**src/rtl/sync_fifo_pkg.sv**
```systemverilog
// sync_fifo_pkg
//   Shared definitions for the parametrised synchronous FIFO:
//   - ptr_width / cnt_width : derive pointer and occupancy widths from DEPTH
//   - DEF_* constants       : default geometry and threshold settings
//   - op_t / op_classify    : per-cycle operation class (idle/write/read/both)
//   - fifo_flags_t          : bundle of the decoded status flags
package sync_fifo_pkg;

  localparam int DEF_WIDTH     = 8;
  localparam int DEF_DEPTH     = 16;
  // almost_full default sits this many entries below DEPTH
  localparam int DEF_AF_MARGIN = 2;
  localparam int DEF_AE_LEVEL  = 2;

  // Encoding is {rd, wr} so op_classify is a plain concatenation.
  typedef enum logic [1:0] {
    OP_IDLE = 2'b00,
    OP_WR   = 2'b01,
    OP_RD   = 2'b10,
    OP_RW   = 2'b11
  } op_t;

  typedef struct packed {
    logic full;
    logic empty;
    logic almost_full;
    logic almost_empty;
  } fifo_flags_t;

  // Pointer indexes DEPTH entries.
  function automatic int ptr_width(input int depth);
    return (depth > 1) ? $clog2(depth) : 1;
  endfunction

  // Count needs one more bit than the pointer so that DEPTH itself fits.
  function automatic int cnt_width(input int depth);
    return ptr_width(depth) + 1;
  endfunction

  function automatic op_t op_classify(input logic wr, input logic rd);
    return op_t'({rd, wr});
  endfunction

endpackage

```
**src/rtl/fifo_ptr_ctr.sv**
```systemverilog
// fifo_ptr_ctr
//   Wrap-around pointer register. Increments by one when i_inc is high and
//   wraps naturally from 2**PW-1 to 0 (DEPTH is a power of two, so the
//   pointer width alone implements the modulo).
// Ports:
//   i_clock : rising-edge clock
//   i_reset : synchronous active-high reset, clears the pointer
//   i_inc   : advance the pointer this cycle
//   o_ptr   : current pointer value
module fifo_ptr_ctr #(
  parameter int PW = 4
) (
  input  logic          i_clock,
  input  logic          i_reset,
  input  logic          i_inc,
  output logic [PW-1:0] o_ptr
);

  logic [PW-1:0] r_ptr;

  always_ff @(posedge i_clock) begin
    if (i_reset)    r_ptr <= '0;
    else if (i_inc) r_ptr <= r_ptr + 1'b1;
  end

  assign o_ptr = r_ptr;

endmodule

```
**src/rtl/sync_fifo_param.sv**
```systemverilog
// sync_fifo_param
//   Parametrised single-clock FIFO using the full DEPTH capacity, with
//   simultaneous read/write, occupancy output, programmable almost-full /
//   almost-empty flags and one-cycle overflow/underflow pulses.
//   Read data is registered: dout updates the cycle after an accepted read
//   and otherwise holds its last value.
// Ports:
//   i_clock        : rising-edge clock
//   i_reset        : synchronous active-high reset (wins over wr/rd)
//   i_wr, i_din    : write request and data
//   i_rd           : read request
//   o_dout         : registered read data
//   o_full/o_empty : count == DEPTH / count == 0
//   o_almost_full  : count >= AF_LEVEL
//   o_almost_empty : count <= AE_LEVEL
//   o_count        : occupancy, $clog2(DEPTH)+1 bits
//   o_overflow     : pulse, a write was rejected the previous cycle
//   o_underflow    : pulse, a read was rejected the previous cycle
// Optional: define SYNC_FIFO_ASSERT_EN to compile in concurrent assertions
//   and elaboration-time parameter checks.
module sync_fifo_param
  import sync_fifo_pkg::*;
#(
  parameter int WIDTH    = DEF_WIDTH,
  parameter int DEPTH    = DEF_DEPTH,
  parameter int AF_LEVEL = DEPTH - DEF_AF_MARGIN,
  parameter int AE_LEVEL = DEF_AE_LEVEL
) (
  input  logic                        i_clock,
  input  logic                        i_reset,
  input  logic                        i_wr,
  input  logic                        i_rd,
  input  logic [WIDTH-1:0]            i_din,
  output logic [WIDTH-1:0]            o_dout,
  output logic                        o_full,
  output logic                        o_empty,
  output logic                        o_almost_full,
  output logic                        o_almost_empty,
  output logic [cnt_width(DEPTH)-1:0] o_count,
  output logic                        o_overflow,
  output logic                        o_underflow
);

  localparam int PW = ptr_width(DEPTH);
  localparam int CW = cnt_width(DEPTH);

  localparam logic [CW-1:0] C_DEPTH   = CW'(DEPTH);
  localparam logic [CW-1:0] C_DEPTHM1 = CW'(DEPTH - 1);
  localparam logic [CW-1:0] C_AF      = CW'(AF_LEVEL);
  localparam logic [CW-1:0] C_AE      = CW'(AE_LEVEL);

  // Storage is deliberately not reset.
  logic [WIDTH-1:0] r_mem [DEPTH];

  logic [PW-1:0]    w_wrptr;
  logic [PW-1:0]    w_rdptr;
  logic [CW-1:0]    r_count;
  logic [WIDTH-1:0] r_dout;
  logic             r_overflow;
  logic             r_underflow;

  fifo_flags_t      w_flags;
  logic             w_wr_ok;
  logic             w_rd_ok;
  op_t              w_op;

  // Flags decode straight off the registered count.
  always_comb begin
    w_flags              = '0;
    w_flags.full         = (r_count == C_DEPTH);
    w_flags.empty        = (r_count == '0);
    w_flags.almost_full  = (r_count >= C_AF);
    w_flags.almost_empty = (r_count <= C_AE);
  end

  // A write into a full FIFO is still accepted when a read frees the slot in
  // the same cycle. Reset masks both so a request coincident with reset
  // touches neither pointers nor memory.
  assign w_wr_ok = i_wr & (~w_flags.full | i_rd) & ~i_reset;
  assign w_rd_ok = i_rd & ~w_flags.empty & ~i_reset;
  assign w_op    = op_classify(w_wr_ok, w_rd_ok);

  fifo_ptr_ctr #(.PW(PW)) u_wrptr (
    .i_clock (i_clock),
    .i_reset (i_reset),
    .i_inc   (w_wr_ok),
    .o_ptr   (w_wrptr)
  );

  fifo_ptr_ctr #(.PW(PW)) u_rdptr (
    .i_clock (i_clock),
    .i_reset (i_reset),
    .i_inc   (w_rd_ok),
    .o_ptr   (w_rdptr)
  );

  always_ff @(posedge i_clock) begin
    if (w_wr_ok) r_mem[w_wrptr] <= i_din;
  end

  // When full with wr & rd, rdptr == wrptr: the non-blocking read below
  // captures the old word before the write lands in the same slot.
  always_ff @(posedge i_clock) begin
    if (i_reset) begin
      r_count     <= '0;
      r_dout      <= '0;
      r_overflow  <= 1'b0;
      r_underflow <= 1'b0;
    end else begin
      case (w_op)
        OP_WR:   r_count <= r_count + 1'b1;
        OP_RD:   r_count <= r_count - 1'b1;
        default: r_count <= r_count;
      endcase
      if (w_rd_ok) r_dout <= r_mem[w_rdptr];
      r_overflow  <= i_wr & w_flags.full & ~i_rd;
      r_underflow <= i_rd & w_flags.empty;
    end
  end

  assign o_dout         = r_dout;
  assign o_full         = w_flags.full;
  assign o_empty        = w_flags.empty;
  assign o_almost_full  = w_flags.almost_full;
  assign o_almost_empty = w_flags.almost_empty;
  assign o_count        = r_count;
  assign o_overflow     = r_overflow;
  assign o_underflow    = r_underflow;

`ifdef SYNC_FIFO_ASSERT_EN
  if ((DEPTH < 2) || ((DEPTH & (DEPTH - 1)) != 0)) begin : g_bad_depth
    $error("sync_fifo_param: DEPTH must be a power of two >= 2");
  end
  if ((AF_LEVEL < 1) || (AF_LEVEL > DEPTH)) begin : g_bad_af
    $error("sync_fifo_param: AF_LEVEL must be in 1..DEPTH");
  end
  if ((AE_LEVEL < 0) || (AE_LEVEL > DEPTH - 1)) begin : g_bad_ae
    $error("sync_fifo_param: AE_LEVEL must be in 0..DEPTH-1");
  end

  a_reset_state: assert property (@(posedge i_clock)
    $past(i_reset) |-> (r_count == '0 && w_wrptr == '0 && w_rdptr == '0));

  a_count_max: assert property (@(posedge i_clock) disable iff (i_reset)
    r_count <= C_DEPTH);

  a_full_empty_excl: assert property (@(posedge i_clock) disable iff (i_reset)
    !(w_flags.full && w_flags.empty));

  a_becomes_full: assert property (@(posedge i_clock) disable iff (i_reset)
    (w_op == OP_WR && r_count == C_DEPTHM1) |=> w_flags.full);

  a_becomes_empty: assert property (@(posedge i_clock) disable iff (i_reset)
    (w_op == OP_RD && r_count == CW'(1)) |=> w_flags.empty);

  a_overflow_cause: assert property (@(posedge i_clock) disable iff (i_reset)
    r_overflow |-> $past(w_flags.full));
`endif

endmodule

```
**config.mk**
```make
export PLATFORM = ihp-sg13g2
export DESIGN_NAME = sync_fifo_param
export DESIGN_NICKNAME = d
export VERILOG_FILES = /design/src/rtl/sync_fifo_pkg.sv /design/src/rtl/fifo_ptr_ctr.sv /design/src/rtl/sync_fifo_param.sv
export SDC_FILE = /design/constraint.sdc
export NUM_CORES = 1
export LEC_CHECK = 0
export ABC_AREA = 1
export BUFFER_PORTS_ARGS = -buffer_cell sg13g2_buf_2
export CORE_MARGIN = 30
export CORE_UTILIZATION = 30
export CTS_CLUSTER_SIZE = 4
export DETAILED_ROUTE_END_ITERATION = 10
export GPL_ROUTABILITY_DRIVEN = 0
export SLEW_MARGIN = 5
export SYNTH_ARGS = -nofsm -noshare
export SYNTH_HDL_FRONTEND = slang
export SYNTH_HIERARCHICAL = 1
export SYNTH_SLANG_ARGS = --single-unit
```
**constraint.sdc**
```tcl
create_clock -name i_clock -period 2.3 [get_ports i_clock]
set_clock_uncertainty 0.15 [all_clocks]
set_input_delay 0.115 -clock i_clock [delete_from_list [all_inputs] [get_ports i_clock]]
set_output_delay 0.115 -clock i_clock [all_outputs]
set_load 0.01 [all_outputs]
```
# Word level (Yosys, flattened, before mapping)
# Memory sizes are Yosys's and may differ from the RTL's. A register that Yosys moved wholly into a read port is not among the register bits.
# Index checks and enable logic that the tools add are counted.
# word_totals
n_memories	1
input_bits	12
mem_bits_rw	128
wordCells	32
ff_bits	15
# classes
eq_ne	3
n_bitwise	12
magnitude_cmp	2
reduce_logical	2
add_sub_neg	4
muxes	3
# memory_table
memory	words	width	read_ports	rd_clocked_by_memory_dff	wr	line_no	text
r_mem	16	8	1	1	1	sync_fifo_param.sv:53	logic [WIDTH-1:0] r_mem [DEPTH];
# op_table
operator	count
5-bit one-hot mux with 2 select lines	1
4-bit by 1-bit adder with 4-bit output (second input constant)	2
1-bit bitwise AND	7
5-bit by 1-bit adder with 5-bit output (second input constant)	1
5-bit equality test (second input constant)	1
5-bit by 4-bit >= comparator with 1-bit output (second input constant)	1
5-bit by 2-bit less-or-equal comparator with 1-bit output (second input constant)	1
5-bit zero test	1
5-bit by 1-bit subtractor with 5-bit output (second input constant)	1
1-bit NOT	4
2-bit by 1-bit equality test with 1-bit output (second input constant)	1
2-bit equality test (second input constant)	1
1-bit two-way mux	2
2-bit nonzero test	1
1-bit OR	1

# Logic depth before layout (Yosys ltp)
# Gate-level depths: netlist of the first run.
# logic_depth
ltp_word	7
depth_mapped	10

# Modules after synthesis
# The synthesis of the first run kept the hierarchy.
# modules_own_cells
mod	cells_per_inst	area_per_inst_um2	instances
sync_fifo_param	821	12918.5	1
fifo_ptr_ctr	21	346.6	2

# Worst setup path after synthesis of the first run
# OpenSTA, ideal clock, no wires.
# synth_path
kind	register -> register
startpoint	register r_count[0], in the netlist o_count[0]
endpoint	register u_rdptr.r_ptr[3], in the netlist u_rdptr/o_ptr[3]
required_time_ns	2.031
path_stages_with_launch	11
t_arrival_ns	1.087
path_slack_ns	0.944
setup_ns	0.119
n_path_buf	1
cell_sequence	dfrbpq_1 -> nor2_2 -> nand3_1 -> inv_2 -> nor2_2 -> buf_1 -> nand2_2 -> nor2b_2 -> nand2_2 -> nand2b_2 -> nor2b_2
# synth_via
elab_chain_cells	4
# synth_rtl
item	line_no	text
start, declared	sync_fifo_param.sv:57	logic [CW-1:0] r_count;
start signal, assigned	sync_fifo_param.sv:111	OP_WR: r_count <= r_count + 1'b1;
start signal, assigned	sync_fifo_param.sv:112	OP_RD: r_count <= r_count - 1'b1;
start signal, assigned	sync_fifo_param.sv:113	default: r_count <= r_count;
5-bit zero test	sync_fifo_param.sv:71	w_flags.empty = (r_count == '0);
named net o_empty	sync_fifo_param.sv:36	output logic o_empty,
1-bit NOT	sync_fifo_param.sv:80	assign w_rd_ok = i_rd & ~w_flags.empty & ~i_reset;
1-bit bitwise AND (2 in series)	sync_fifo_param.sv:80	
named net w_rd_ok	sync_fifo_param.sv:64	logic w_rd_ok;
end signal, assigned	fifo_ptr_ctr.sv:23	else if (i_inc) r_ptr <= r_ptr + 1'b1;
end, declared	fifo_ptr_ctr.sv:19	logic [PW-1:0] r_ptr;
# The timed path passes the listed nets, and every way through them passes these cells.
# A chain may end at the register's enable or synchronous reset.

# Final worst setup path of the first run
# layout_path
startpoint	register r_count[0], in the netlist o_count[0]
endpoint	register r_count[1], in the netlist o_count[1]
# layout_via
elab_chain_cells	7
elab_cells_between_ends	15
cone_classes	2 x add/sub; 3 x eq/ne; 1 x mux; 7 x bitwise; 2 x reduce/logical
# layout_rtl
item	line_no	text
5-bit equality test	sync_fifo_param.sv:70	w_flags.full = (r_count == C_DEPTH);
1-bit NOT	sync_fifo_param.sv:79	assign w_wr_ok = i_wr & (~w_flags.full | i_rd) & ~i_reset;
1-bit OR	sync_fifo_param.sv:79	
1-bit bitwise AND (2 in series)	sync_fifo_param.sv:79	
2-bit equality test or 2-bit by 1-bit equality test with 1-bit output (tied branches)	sync_fifo_param.sv:110	case (w_op)
5-bit one-hot mux with 2 select lines or 2-bit nonzero test (tied branches)	n/a	
# Parallel ways exist; a longest one is shown, timed or not.

==> results of run 1 <==
placed cells by master, fill, tap and decap left out, drive strengths merged:
master,n
a21oi,51
and2,2
buf,169
dfrbpq,151
dlygate4sd3,12
inv,78
mux2,1
nand2,179
nand2b,47
nand3,91
nand4,2
nor2,17
nor2b,19
nor3,6
nor4,1
o21ai,169
or2,1
tiehi,151
logic make-up (layout without fill, tap and decap cells):
group / count (synthesis) / in the layout
compound gates: 220 / 220
buf+inv: 123 / 259
flops: 151 / 151
mux: 1 / 1
other cells: 3 / 151
simple gates: 365 / 365
state kept, by name, summed over array words and instances, names as in the netlist:
register / flops
o_count: 5
o_underflow: 1
r_mem: 128
o_dout: 8
u_rdptr/o_ptr: 4
u_wrptr/o_ptr: 4
o_overflow: 1
final cells by class:
type                            instances  area (sq um)
Fill cell                            2861         28300
Sequential cell                       151          7400
Multi-Input combinational cell        586          5180
Clock buffer                           49          1500
Timing Repair Buffer                  132          1120
Tie cell                              151          1100
Inverter                               69           379
Clock inverter                          9          49.0
final timing paths:
kind / endpoint / slack (ns) / cells past startpoint
max: o_count[1] / 0.63 / 9
min: r_mem[1][2] / 0.13 / 2
max reg2reg: o_count[1] / 0.63 / 9
min reg2reg: r_mem[1][2] / 0.13 / 2
through the flow:
stage / instance area (sq um) / cells
global placement: 15000 / 1077
detailed placement: 15000 / 1077
global route: 16700 / 1147
finish: 16700 / 1147
CTS: 16700 / 1147
floorplan: 14700 / 1011
tightest hold or removal path, cell delays in order (launching register included):
cell,delay (ns)
sg13g2_dfrbpq_1,0.17
sg13g2_nand2_1,0.04
sg13g2_o21ai_1,0.04
power by group:
group	switching, mW	internal, mW	total [mW]
Combinational	0.223	0.139	0.362
Clock	0.928	2.07	3.00
Sequential	0.0480	3.72	3.77
Total	1.20	5.93	7.13
per-layer routing:
layer	vias to the layer above	global-route usage, %
Metal1	3385	-
Metal4	0	0.0761
Metal3	79	7.98
Metal5	-	0
Metal2	2851	11.7
==> PnR_summary.wiki, run 1 <==
{| class="wikitable"
! Metric !! Value
|-
| Kind of start point of the critical path || register
|-
| Number of buffers created by CTS || a little under 50
|-
| Dominant cell by count in the synthesized netlist || sg13g2_o21ai_1
|-
| Total Negative Setup Slacks || 0 ns
|-
| Level count of the clock H-tree || 5
|-
| Clock tree from TritonCTS || built
|-
| Number of buffers on the longest clock path || 3
|-
| Area contributors post-synth || sg13g2_dfrbpq_1 (54%), sg13g2_o21ai_1 (11%), sg13g2_nand2_1 (7.5%)
|-
| Post-layout minimum cycle time || roughly 1.7 ns
|-
| Number of global-route vias before repair || 6439
|-
| Layout Nets || 1152
|-
| Number of setup violations in the final report || 0
|-
| Routed Wire Length || 26.3 mm
|-
| Category of the critical setup timing path || register to register
|-
| Mean number of vias per cell || 5.51
|-
| Die Span X || roughly 270 microns
|-
| Antenna violations before repair || 0
|-
| Wl on Metal2 || around 14 mm
|-
| Fraction of synthesized area in multiplexers || 0.133%
|-
| Synthesized instance count || 863
|-
| Flip-flop and latch count after synthesis || 151
|-
| Slew Limit Headroom || between 80% and 90%
|-
| Fraction of layout cells with a size suffix above 1 || 12.0%
|-
| Metal3 wirelength from detailed routing || 11.9 mm
|-
| Longest individual stage delay on the worst path || 0.37 ns
|-
| Most frequent cells after synthesis || sg13g2_o21ai_1 (169), sg13g2_dfrbpq_1 (151), sg13g2_nand2_1 (141), sg13g2_nand3_1 (91), sg13g2_inv_1 (67)
|-
| Master of the slowest instance on the critical path || sg13g2_dlygate4sd3_1
|-
| Number of top-level pins || 31
|-
| # diodes || 0
|-
| Cells resized by post-CTS repair || 0
|-
| Drt first-iter violations || 284
|-
| Tightest Pin Transition || about 0.34 ns
|-
| Final count of pins violating max slew || 0
|-
| Path type of the worst min-delay path || register to register
|-
| Global-route congestion overflow total || 0
|-
| Clock slew seen by the registers of the worst setup and hold paths || 0.03 ns
|-
| Number of maximum-capacitance violations || 0
|-
| Final worst-path cycle share || slightly above 70%
|-
| Worst path buffer plus inverter count || 3
|-
| 1st-pass router iterations || 4
|-
| Total DRC errors in the routed layout || 0
|-
| Number of port buffers || 30
|-
| Outcome || complete, but fails checks
|-
| Wire length of the first global-routing pass || 41.8 mm
|-
| Tapcell count || 0
|-
| Critical path required time || 2.40 ns
|-
| Final core utilization || 37.2%
|-
| Worst setup path startpoint || o_count[0]
|-
| Antenna-violating nets left || 0
|-
| Core region area || around 45000 sq um
|-
| Cell chain of the critical path || nor2_2, nand3_1, inv_2, nor2_1, inv_1, nand2_1, mux2_1, a21oi_1, dlygate4sd3_1
|-
| Mapped Avg Cell Area || roughly 16 sq um
|-
| Maximum number of pins on one net before global-route repair || 17
|-
| Max Used Layer || Metal4
|-
| Synthesis warning total || 5
|-
| Setup repair after global routing missed its margin || false
|-
| Sum of net half-perimeters after detailed placement || 20.0 mm
|-
| Worst Hold Launch || r_mem[1][2]
|-
| Synth area leader || sg13g2_dfrbpq_1
|-
| Area fraction in compound gates after synthesis || between 10% and 20%
|-
| Later-pin clock latency in the skew report || 0.37 ns
|-
| Max Clock Freq || 600 MHz
|-
| Combinational family with the most area after synthesis || simple AND/OR/NAND/NOR gates
|-
| Crit path max-delay family || buffers and inverters
|-
| Dominant register cell in the synthesized netlist || sg13g2_dfrbpq_1
|-
| Post-synthesis instance area || 13600 sq um
|-
| VDD IR max || 0.00464 V
|-
| Simple-Gate Fraction of Synth Area || 23.3%
|-
| XOR/XNOR Fraction of Synth Area || 0%
|-
| Vias post-DR || 6315
|-
| Cell leakage power || approximately 1900 nW
|-
| Critical path fanouts, max || 7
|-
| Total power density per cell area || 426 nW/um^2
|-
| Max-fanout violation count || 1
|-
| WHS || ~0.13 ns
|-
| Number of hold-slack violations in the final timing report || 0
|-
| Pre-CTS worst setup slack || roughly 0.69 ns
|-
| Routed length on Metal4 || around 360 microns
|-
| Arrival time of data at the critical path endpoint || 1.77 ns
|-
| Element type at the critical path end || register
|-
| Die height || between 200 and 300 microns
|-
| Sequential share of the synthesized area || 54.3%
|-
| Overall Power || 7.13 mW
|-
| Post-layout worst setup margin || 0.634 ns
|-
| Yosys cell types || 26
|-
| Hold_buf cts || 12
|-
| Detailed-route wire length per cell || 22.9 microns
|-
| FF-to-FF Start || o_count[0]
|-
| Buffer type at the clock tree root || sg13g2_buf_8
|-
| Total routing usage reported by global routing || 4.84%
|-
| Site Rows || 56
|-
| Violations in the final reports || fanout limit
|-
| Floorplan die area || 74500 sq um
|-
| Initial core utilization || 30.2%
|-
| Setup Buffers After CTS || 0
|-
| Area share of the largest cell type after synthesis || about 54%
|-
| Area overhead of the layout relative to synthesis || 22.9%
|-
| Number of clock sinks || approximately 150
|}
Power figures use the tool's default switching activity.
==> run 2, diff against run 1 <==
==> constraint.sdc (replaced) <==
create_clock -name i_clock -period 1.55 [get_ports i_clock]
set_clock_uncertainty 0.15 [all_clocks]
set_input_delay 0.0775 -clock i_clock [delete_from_list [all_inputs] [get_ports i_clock]]
set_output_delay 0.0775 -clock i_clock [all_outputs]
set_load 0.01 [all_outputs]
==> run 2 against run 1 <==
The flow still finishes with violations (fanout limit). Count of clock-buffer cells in the layout unchanged. Sequential share of layout area down 0.66 points. Fmax up 15%. Setup slack worse by 0.53 ns. Critical path depth down 1. Clock power up 48%. Non-clock buffer count up 12. Utilization up 0.56 points. Critical path type unchanged.
==> PnR_summary.wiki, run 2 (same netlist as run 1, synthesis figures left out) <==
{| class="wikitable"
! Metric !! Value
|-
| Setup repair after global routing missed its margin || true
|-
| Overall Power || 10.6 mW (+48%)
|-
| Floorplan die area || 74500 sq um (unchanged)
|-
| Number of top-level pins || 31 (unchanged)
|-
| Register with the most flip-flops || r_mem
|-
| Routed Wire Length || 26.6 mm (+1.3%)
|-
| Antenna-violating nets left || 0 (unchanged)
|-
| Wl on Metal2 || 14.0 mm (-0.79%)
|-
| Critical path fanouts, max || 8 (+1)
|-
| Number of buffers on the longest clock path || 3 (unchanged)
|-
| Commonest cells after routing, fill and taps aside || sg13g2_o21ai_1 (169), sg13g2_dfrbpq_1 (151), sg13g2_tiehi (151), sg13g2_nand2_1 (141), sg13g2_nand3_1 (91)
|-
| Kind of start point of the critical path || register
|-
| Number of buffers created by CTS || 49 (unchanged)
|-
| Slew Limit Headroom || 89.0% (+2.7 points)
|-
| Tightest Pin Transition || 0.275 ns (-0.0683 ns)
|-
| Largest register FFs || 128 (unchanged)
|-
| Number of hold-slack violations in the final timing report || 0 (unchanged)
|-
| Vias post-DR || 6438 (+1.9%)
|-
| Violations in the final reports || fanout limit
|-
| Global-route congestion overflow total || 0 (unchanged)
|-
| Core region area || 45000 sq um (unchanged)
|-
| Critical path required time || 1.65 ns (-0.75 ns)
|-
| Number of maximum-capacitance violations || 0 (unchanged)
|-
| WHS || 0.118 ns (-0.0161 ns)
|-
| Wire length of the first global-routing pass || 41.9 mm (+0.40%)
|-
| Total DRC errors in the routed layout || 0 (unchanged)
|-
| Clock slew seen by the registers of the worst setup and hold paths || 0.03 ns (about the same)
|-
| Number of clock sinks || 151 (unchanged)
|-
| Outcome || complete, but fails checks
|-
| Cell leakage power || 1830 nW (-0.96%)
|-
| Tapcell count || 0 (unchanged)
|-
| # diodes || 0 (unchanged)
|-
| Number of setup violations in the final report || 0 (unchanged)
|-
| Post-layout minimum cycle time || 1.45 ns (-0.217 ns)
|-
| Site Rows || 56 (unchanged)
|-
| Total routing usage reported by global routing || 4.85% (+0.0052 points)
|-
| Max-fanout violation count || 1 (unchanged)
|-
| Buffer type at the clock tree root || sg13g2_buf_8
|-
| Layout Nets || 1164 (+1.0%)
|-
| Final worst-path cycle share || 93.5% (+21 points)
|-
| Level count of the clock H-tree || 5 (unchanged)
|-
| Final core utilization || 37.7% (+0.56 points)
|-
| Final count of pins violating max slew || 0 (unchanged)
|-
| Number of port buffers || 30 (unchanged)
|-
| Later-pin clock latency in the skew report || 0.37 ns (about the same)
|-
| Leading cell type in the layout, fill and taps excluded || sg13g2_o21ai_1
|-
| VDD IR max || 0.00858 V (+85%)
|-
| Die Span X || 273 microns (unchanged)
|-
| Number of global-route vias before repair || 6563 (+1.9%)
|-
| Mean number of vias per cell || 5.55 (+0.89%)
|-
| Routed length on Metal4 || 739 microns (+100%)
|-
| Arrival time of data at the critical path endpoint || 1.55 ns (-0.22 ns)
|-
| Fraction of layout cells with a size suffix above 1 || 14.9% (+2.9 points)
|-
| Total power density per cell area || 623 nW/um^2 (+46%)
|-
| Category of the critical setup timing path || register to register
|-
| Total placed instance area || 15200 sq um (+1.4%)
|-
| Element type at the critical path end || register
|-
| Sum of net half-perimeters after detailed placement || 19.8 mm (-1.0%)
|-
| Max Clock Freq || 690 MHz (+15%)
|-
| Maximum number of pins on one net before global-route repair || 17 (unchanged)
|-
| Final Cell Area || 17000 sq um (+1.5%)
|-
| Drt first-iter violations || 290 (+2.1%)
|-
| 1st-pass router iterations || 4 (unchanged)
|-
| Total Negative Setup Slacks || 0 ns (unchanged)
|-
| Clock tree from TritonCTS || built
|-
| Antenna violations before repair || 0 (unchanged)
|-
| Initial core utilization || 30.2% (unchanged)
|-
| Die height || 273 microns (unchanged)
|-
| Detailed-route wire length per cell || 23.0 microns (+0.22%)
|-
| Metal3 wirelength from detailed routing || 11.9 mm (+0.57%)
|-
| Path type of the worst min-delay path || primary input to register
|-
| Area overhead of the layout relative to synthesis || 24.8%
|}
run 2: final cells by class:
type	instances	area, sq um
flip-flops and latches	151	7400
clock buffers	49	1500
fillers	2889	28000
repair buffers	144	1380
multi-input cells	586	5180
tie cells	151	1100
inverters	69	379
clock inverters	9	49.0
run 2: metal layers:
layer | vias to the layer above | part of all wire [%] | track usage [%]
Metal5 | - | 0 | 0
Metal4 | 0 | 2.8 | 0.0644
Metal3 | 132 | 45 | 7.94
Metal2 | 2899 | 52 | 11.8
Metal1 | 3407 | - | -
run 2: critical path, cell delays in order, from the launching register on:
cell	delay [ns]
sg13g2_dfrbpq_1	0.18
sg13g2_inv_1	0.09
sg13g2_buf_1	0.21
sg13g2_a21oi_1	0.13
sg13g2_o21ai_1	0.08
sg13g2_nand3_1	0.16
sg13g2_nand3_1	0.10
sg13g2_nand3_1	0.13
sg13g2_nor2b_1	0.10
run 2: repair_timing:
| item | CTS | global route |
|---|---|---|
| setup buffers | 0 | 3 |
| endpoints found under the setup margin | 0 | 24 |
| hold endpoints to repair | 54 | 0 |
| resized for setup | 0 | 8 |
| hold buffers | 11 | 0 |
run 2: final timing paths:
check | slack, ns | cells after the start | end | from
min reg2reg | 0.14 | 2 | r_mem[0][2] | r_mem[0][2]
max | 0.10 | 8 | o_dout[5] | u_rdptr/o_ptr[2]
min | 0.12 | 3 | o_count[1] | i_reset
max reg2reg | 0.10 | 8 | o_dout[5] | u_rdptr/o_ptr[2]
run 2: report_power, final:
group | internal [mW] | total (mW) | switching, mW
logic | 0.219 | 0.561 | 0.342
registers | 5.52 | 5.57 | 0.0579
clock network | 3.07 | 4.45 | 1.37
total | 8.81 | 10.6 | 1.77
run 2: through the flow:
stage | cells | setup WS [ns]
final | 1159 | 0.101
after floorplan | 1011 | 0.194
after global routing | 1159 | -0.0175
after global placement | 1087 | 0.117
after detailed placement | 1087 | 0.102
after CTS | 1156 | 0.0628
